[config.mk]
export PLATFORM = ihp-sg13g2
export DESIGN_NAME = camera
export DESIGN_NICKNAME = d
export VERILOG_FILES = /design/src/rtl/camera.sv
export SDC_FILE = /design/constraint.sdc
export NUM_CORES = 1
export LEC_CHECK = 0
export ABC_AREA = 1
export BUFFER_PORTS_ARGS = -buffer_cell sg13g2_buf_2
export CAP_MARGIN = 10
export CORE_UTILIZATION = 50
export DETAILED_ROUTE_END_ITERATION = 8
export PLACE_DENSITY = 0.77
export SLEW_MARGIN = 5
export SYNTH_ARGS = -nofsm -noshare
export SYNTH_HDL_FRONTEND = slang
export SYNTH_SLANG_ARGS = --single-unit
[constraint.sdc]
create_clock -name PIXCLK -period 1.3 [get_ports PIXCLK]
set_input_delay 0.065 -clock PIXCLK [delete_from_list [all_inputs] [get_ports PIXCLK]]
set_output_delay 0.065 -clock PIXCLK [all_outputs]
set_load 0.01 [all_outputs]
[src/rtl/camera.sv]
// camera: MT9V034-style parallel pixel capture with frame sync and line/column tagging
module camera #(
    parameter int LINES = 480,
    parameter int COLUMNS = 752,
    localparam int LW = ($clog2(LINES) > 1) ? $clog2(LINES) : 1,
    localparam int CW = ($clog2(COLUMNS) > 1) ? $clog2(COLUMNS) : 1
) (
    input  logic          PIXCLK,
    input  logic          RESET,
    input  logic          LINE_VALID,
    input  logic          FRAME_VALID,
    input  logic [9:0]    DATA_IN,
    output logic [9:0]    DATA_OUT,
    output logic [LW-1:0] CURRENT_LINE,
    output logic [CW-1:0] CURRENT_COLUMN,
    output logic          PIXEL_VALID
);
    typedef enum logic [1:0] {SYNC, IDLE, FRAME} state_t;

    // Counters carry one extra bit so that "reached LINES/COLUMNS" is representable.
    localparam logic [LW:0] L_MAX = (LW+1)'(LINES);
    localparam logic [CW:0] C_MAX = (CW+1)'(COLUMNS);
    localparam logic [LW:0] L_ONE = (LW+1)'(1);
    localparam logic [CW:0] C_ONE = (CW+1)'(1);

    state_t      r_state;
    logic [LW:0] r_line;
    logic [CW:0] r_col;
    logic        r_ovf;
    logic        r_lv;
    logic        w_accept;
    logic        w_eol;

    // IDLE keeps counters at zero, so one acceptance rule serves both IDLE and FRAME.
    assign w_accept = (r_state != SYNC) && FRAME_VALID && LINE_VALID && !r_ovf &&
                      (r_line < L_MAX) && (r_col < C_MAX);
    assign w_eol    = (r_state == FRAME) && FRAME_VALID && r_lv && !LINE_VALID;

    // Frame-sync state machine, counters and registered pixel outputs.
    always_ff @(posedge PIXCLK or posedge RESET) begin
        if (RESET) begin
            r_state        <= SYNC;
            r_line         <= '0;
            r_col          <= '0;
            r_ovf          <= 1'b0;
            r_lv           <= 1'b0;
            DATA_OUT       <= '0;
            CURRENT_LINE   <= '0;
            CURRENT_COLUMN <= '0;
            PIXEL_VALID    <= 1'b0;
        end else begin
            r_lv        <= LINE_VALID;
            PIXEL_VALID <= w_accept;
            if (w_accept) begin
                DATA_OUT       <= DATA_IN;
                CURRENT_LINE   <= r_line[LW-1:0];
                CURRENT_COLUMN <= r_col[CW-1:0];
            end
            case (r_state)
                SYNC: begin
                    if (!FRAME_VALID) r_state <= IDLE;
                end
                IDLE: begin
                    if (FRAME_VALID) begin
                        r_state <= FRAME;
                        r_col   <= w_accept ? C_ONE : '0;
                    end
                end
                FRAME: begin
                    if (!FRAME_VALID) begin
                        r_state <= IDLE;
                        r_line  <= '0;
                        r_col   <= '0;
                        r_ovf   <= 1'b0;
                    end else if (w_accept) begin
                        r_col <= r_col + C_ONE;
                    end else if (LINE_VALID && r_col == C_MAX) begin
                        r_ovf <= 1'b1;
                    end else if (w_eol) begin
                        r_col  <= '0;
                        r_ovf  <= 1'b0;
                        r_line <= (r_line < L_MAX) ? r_line + L_ONE : r_line;
                    end
                end
                default: r_state <= SYNC;
            endcase
        end
    end
endmodule

==> reports/metrics.csv, run 1 <==
metric,value,unit
VDD IR max,3880,uV
Die Ht,129,um
Tcrit/Tclk final,0.942,
Finished Cell Area,5120,sq um
"wirelength, routed",7.04,mm
worst rel slew slack,0.876,
DRC Markers,0,
leakage power,238,nW
via count,1858,
Worst Reg-to-Reg Cells,9,
H-Tree Depth,3,
Total GRT Usage,0.0601,
critical path's slowest cell,dlygate4sd3_1,
Clock Skew,3.41,ps
setup TNS,0,ps
initial antenna violation count,0,
TAP cells,0,
WL Metal4,117,um
synth warn,1,
# rows,24,
shortest period the worst path allows,1220,ps
Root Buffer,buf_4,
antenna cells,0,
nets,337,
GRT overflow,0,
share of layout cells above drive strength 1,0.245,
pin count of the biggest net entering global routing,9,
crit-path cells,"dlygate4sd3_1, buf_2, nand3_1, nor2_1, nand3_1, buf_4, buf_2, buf_2, o21ai_1",
post-route ant nets,0,
Yosys reg bits,54,
required time worst endpoint,1390,ps
Max Cap Violations,0,
Final setup viols,0,
CP Capture Type,register,
worst r2r dst,CURRENT_LINE[2]$_DFFE_PP0P_,
worst skew pair latency,230,ps
max-slew violation count,0,
Worst Path Max Fanout,8,
Post-Syn Area per Cell,17.6,sq um
RSZ-0062 raised after global routing,no,
max-fanout violation count,0,
register area,2650,sq um
clk slew on worst S/H paths,50,ps
sequential area share after synthesis,0.596,
clk buf depth,2,
CTS sink cnt,54,
GP Congestion,0.448,
CTS Buf Count,9,
Synth Instances,253,
Worst path max stage delay,340,ps
mapped cell area,4440,sq um
Critical Path End,CURRENT_LINE[2]$_DFFE_PP0P_,
Yosys cell types,25,
post-synth top area share,0.596,
Hold Crit Depth,2,
status,"finished, final reports clean",
Max Fclk,0.816,GHz
Via density,5.75,
Worst Setup SP,FRAME_VALID,
multi-input logic area,1580,sq um
Fin. Hold Viols,0,
worst hold-check path type,in -> reg,
largest area contributor in the netlist,dfrbpq_1,
"top cells by area, synth","dfrbpq_1 60%, nand2_1 10%, mux2_1 6.1%, nand3_1 5.7%, o21ai_1 4.5%",
1st-iter DRT viols,49,
Slew @ Worst Pin,312,ps
FILL cells,444,
Reg2Reg Setup Slack,100,ps
DP Area,4910,sq um
dpl hpwl,5.51,mm
initial core utilization,0.523,
port buffer count,43,
total power per unit cell area,709,nW/um^2
core area,8490,sq um
reg2reg start,r_state[1]$_DFFE_PP0P_,
vias in the first global route,1900,
DRT Metal2 WL,3.94,mm
routed length on Metal3,2.98,mm
crit-path most repeated cell,buf_2,
syn_nets,267,
1st-pass router iterations,4,
Crit Path Class,in -> reg,
WP data arrival,1320,ps
I/O pins,44,
global-route wire length before repair,11.2,mm
CTS tree,done,
total die area,16700,sq um
Worst setup SP type,primary input,
Die X,129,um
Area Overhead vs Synth,15.2,%
wire per inst,21.8,um
==> registers in the layout, indices dropped and copies added (netlist names) <==
register and cells:
r_ovf 1, r_lv 1, CURRENT_LINE 9, r_col 10, CURRENT_COLUMN 10, r_state 2
r_line 10, PIXEL_VALID 1, DATA_OUT 10
==> worst min path at each step <==
stage	slack, ps	end	start
floorplan	100	r_lv$_DFF_PP0_	LINE_VALID
global placement	190	r_lv$_DFF_PP0_	LINE_VALID
detailed placement	190	r_lv$_DFF_PP0_	LINE_VALID
CTS	10	DATA_OUT[9]$_DFFE_PP0P_	DATA_IN[9]
global route	3	DATA_OUT[3]$_DFFE_PP0P_	DATA_IN[3]
finish	20	DATA_OUT[9]$_DFFE_PP0P_	DATA_IN[9]
==> worst max-delay path, delay by kind of cell <==
| family | cells | cell delay [ps] |
|---|---|---|
| and+or+nand+nor | 3 | 350 |
| buffers and inverters | 5 | 790 |
| AOI/OAI and AO/OA | 1 | 100 |
==> cell usage after synthesis, drive strengths merged <==
| cell | n |
|---|---|
| xor2 | 1 |
| or2 | 1 |
| nor2b | 3 |
| nor3 | 2 |
| nand2b | 2 |
| dfrbpq | 54 |
| nand3b | 1 |
| buf | 7 |
| xnor2 | 4 |
| nor2 | 15 |
| a21oi | 5 |
| nand3 | 28 |
| nand2 | 66 |
| inv | 25 |
| and2 | 1 |
| nor4 | 1 |
| o21ai | 22 |
| mux2 | 15 |
==> through the flow <==
stage	power, mW	cells	utilization	setup slack (ps)	hold slack, ps
after floorplan	2.85	253	-	81.4	97.2
after global placement	3.05	308	0.578	145	190
after detailed placement	3.07	308	0.578	78.3	193
after CTS	3.65	321	0.598	26.0	12.3
after global routing	3.77	323	0.603	14.3	3.16
final	3.63	323	0.603	75.1	21.1
==> report_power, final <==
group | switching, mW | internal [mW]
combinational | 0.218 | 0.219
sequential | 0.0712 | 2.53
clock | 0.326 | 0.260
total | 0.616 | 3.01
==> final cells by class <==
cell class	instances	share of cell area
Clock buffer	9	0.0255
Clock inverter	2	0.00213
Inverter	25	0.0276
Multi-Input combinational cell	167	0.308
Sequential cell	54	0.517
Timing Repair Buffer	66	0.119
==> cell families (layout without fill, tap and decap cells) <==
group / count (synthesis) / after routing / synth area share
AOI/OAI and AO/OA: 27 / 27 / 0.0551
xor gates and xnor gates: 5 / 5 / 0.0163
buffers and inverters: 32 / 102 / 0.0502
DFF: 54 / 54 / 0.596
muxes: 15 / 15 / 0.0613
and+or+nand+nor: 120 / 120 / 0.221
==> repair_timing <==
| action | in CTS | in global routing |
|---|---|---|
| setup buffers | 0 | 2 |
| hold endpoints to repair | 2 | 0 |
| hold buffers | 2 | 0 |
| gates resized for setup | 0 | 8 |
| endpoints found under the setup margin | 0 | 21 |
==> routing by layer <==
metal / share of wire / GRT usage / vias up
Metal1: - / - / 1006
Metal2: 0.56 / 0.160 / 826
Metal3: 0.42 / 0.0888 / 26
Metal4: 0.017 / 0 / 0
Metal5: 0 / 0 / -
==> cells in the final DEF, fill, tap and decap left out, drive strengths merged, types with 2 or more instances in the layout <==
master        n
a21oi         5
buf          73
dfrbpq       54
dlygate4sd3   2
inv          27
mux2         15
nand2        66
nand2b        2
nand3        28
nor2         15
nor2b         3
nor3          2
o21ai        22
xnor2         4
(Power assumes the default switching activity.)
==> run 2: changes to the inputs <==
Settings changed: ABC_AREA 1 to 0.
==> reports/metrics.csv, run 2 <==
metric,value,unit,change
status,"finished, final reports clean",,
multi-input logic area,1600,sq um,+1.4%
GR peak layer,Metal2,,
post-synth top area share,0.607,,+0.0117
post-route ant nets,0,,unchanged
initial antenna violation count,0,,unchanged
Fin. Hold Viols,0,,unchanged
leakage power,232,nW,-2.4%
DRC Markers,0,,unchanged
dpl hpwl,5.62,mm,+1.9%
Main synth FF type,dfrbpq_1,,
worst hold-check path type,in -> reg,,
VDD IR max,4130,uV,+6.5%
via count,1805,,-2.9%
Final setup viols,0,,unchanged
synth warn,1,,unchanged
shortest period the worst path allows,1230,ps,+5.94 ps
required time worst endpoint,1400,ps,about the same
Clock Skew,5.45,ps,+2.04 ps
share of layout cells above drive strength 1,0.249,,+0.00456
Tcrit/Tclk final,0.947,,+0.00457
total die area,16500,sq um,-1.4%
FILL cells,420,,-5.4%
sequential area share after synthesis,0.607,,+0.0117
I/O pins,44,,unchanged
CTS Buf Count,9,,unchanged
wire per inst,24.4,um,+12%
Crit Path Class,reg -> reg,,
Max Fclk,0.812,GHz,-0.48%
Yosys reg bits,54,,unchanged
Die X,128,um,-0.70%
DRT Metal2 WL,3.93,mm,-0.20%
CTS tree,done,,
clk slew on worst S/H paths,50,ps,about the same
WP data arrival,1340,ps,+20 ps
syn_nets,222,,-17%
Die Ht,128,um,-0.70%
fin cells,293,,-9.3%
Slew @ Worst Pin,372,ps,+60.1 ps
most frequent cell after synthesis,dfrbpq_1,,
Worst Reg-to-Reg Cells,6,,-3
worst skew pair latency,230,ps,about the same
routed length on Metal3,2.95,mm,-0.74%
Hold Crit Depth,2,,unchanged
Via density,6.16,,+7.1%
vias in the first global route,1785,,-6.1%
Worst setup SP type,register,,
core area,8400,sq um,-1.0%
DP Area,4900,sq um,-0.15%
largest area contributor in the netlist,dfrbpq_1,,
clk buf depth,2,,unchanged
1st-pass router iterations,4,,unchanged
Area Overhead vs Synth,18.9,%,
Max Cap Violations,0,,unchanged
total power per unit cell area,639,nW/um^2,-9.9%
Yosys cell types,28,,+12%
grt Metal3 use,0.0934,,+0.00465
GRT Metal4 Usage,0,,unchanged
final worst slack,69.1,ps,-5.94 ps
nets,307,,-8.9%
Worst Path Max Fanout,6,,-2
Post-Syn Area per Cell,20.9,sq um,+19%
Synth Instances,208,,-18%
WL Metal4,258,um,+120%
"commonest cells after routing, fill and taps aside","48 x dfrbpq_1, 48 x buf_2, 29 x buf_1",,
TAP cells,0,,unchanged
"wirelength, routed",7.15,mm,+1.6%
antenna cells,0,,unchanged
CP Capture Type,register,,
CTS sink cnt,54,,unchanged
mapped cell area,4360,sq um,-1.9%
worst rel slew slack,0.852,,-0.0240
max-slew violation count,0,,unchanged
dpl ws,60.5,ps,-17.8 ps
port buffer count,43,,unchanged
max-fanout violation count,0,,unchanged
1st-iter DRT viols,141,,+190%
initial core utilization,0.518,,-0.00473
Hold Slack,20.2,ps,-0.867 ps
top post-synthesis cells by count,"54 x dfrbpq_1, 28 x mux2_1, 22 x o21ai_1, 12 x nand2_1",,
Root Buffer,buf_4,,
Total GRT Usage,0.0634,,+0.00335
Finished Cell Area,5180,sq um,+1.2%
GP Congestion,0.451,,+0.69%
global-route wire length before repair,11.5,mm,+2.5%
# placed instances,270,,-12%
H-Tree Depth,3,,unchanged
GRT overflow,0,,unchanged
"top cells by area, synth","dfrbpq_1 61%, mux2_1 12%, o21ai_1 4.6%, a21oi_1 2.3%, nand2_1 2.0%",,
pin count of the biggest net entering global routing,9,,unchanged
grt Metal2 use,0.169,,+0.00933
register area,2660,sq um,+0.34%
# rows,24,,unchanged
-- run 2: cell types whose count changed after synthesis, moves of 6 or more --
cell,before,now
nand2_1,64,12
nand3_1,28,8
inv_1,22,7
mux2_1,15,28
a21oi_1,5,11
nor2b_1,2,8
-- run 2: cells by family (layout without fill, tap and decap cells) --
group,Yosys count,after routing,synth area share
AO/OA/AOI/OAI,38,38,0.0841
multiplexers,28,28,0.117
XOR/XNOR,6,6,0.0200
flip-flops,54,54,0.607
AND/OR/NAND/NOR,66,66,0.142
buffers and inverters,16,101,0.0300
-- run 2: final timing paths --
path                                                     from  slack (ps)                             to
worst max-delay path                     r_col[7]$_DFFE_PP0P_          70           r_col[6]$_DFFE_PP0P_
worst min-delay path                               DATA_IN[4]          20        DATA_OUT[4]$_DFFE_PP0P_
worst max register to register           r_col[7]$_DFFE_PP0P_          70           r_col[6]$_DFFE_PP0P_
worst min register to register  CURRENT_COLUMN[3]$_DFFE_PP0P_         290  CURRENT_COLUMN[3]$_DFFE_PP0P_
max in group asynchronous                               RESET         760        DATA_OUT[8]$_DFFE_PP0P_
min in group asynchronous                               RESET         150  CURRENT_COLUMN[9]$_DFFE_PP0P_
-- run 2: final cells by class --
| class | instances | share of cell area |
|---|---|---|
| clock inverter | 2 | 0.00210 |
| sequential | 54 | 0.513 |
| timing repair buffer | 83 | 0.144 |
| clock buffer | 9 | 0.0252 |
| multi-input combinational | 138 | 0.309 |
| inverter | 7 | 0.00736 |
-- run 2: critical path, cell delays in order (launching register included) --
cell and delay, ps:
dfrbpq_2 200, and4_1 110, a221oi_1 210, a21oi_2 150
nor4_1 240, xnor2_1 140, nor2_1 50
-- run 2: per-stage QoR --
stage / util / power [mW] / setup TNS [ps]
6_report: 0.616 / 3.31 / 0
3_5_place_dp: 0.583 / 2.75 / 0
3_3_place_gp: 0.583 / 2.74 / 0
4_1_cts: 0.602 / 3.33 / 0
2_1_floorplan: - / 2.61 / 0
5_1_grt: 0.616 / 3.42 / -5.76
-- run 2: per-layer routing --
metal   part of all wire  vias up
Metal5                 0        -
Metal3              0.41       44
Metal2              0.55      810
Metal1                 -      951
Metal4             0.036        0
-- run 2: report_power, final --
group | internal [mW] | switching, mW
logic | 0.157 | 0.145
registers | 2.38 | 0.0411
clock network | 0.260 | 0.324
total | 2.80 | 0.510
-- run 2: what timing repair did --
item                                    CTS  global route
hold buffers                              1             1
endpoints found under the hold margin     1             1
setup buffers                             0            10
endpoints found under the setup margin    0             9
gates resized for setup                   0            10
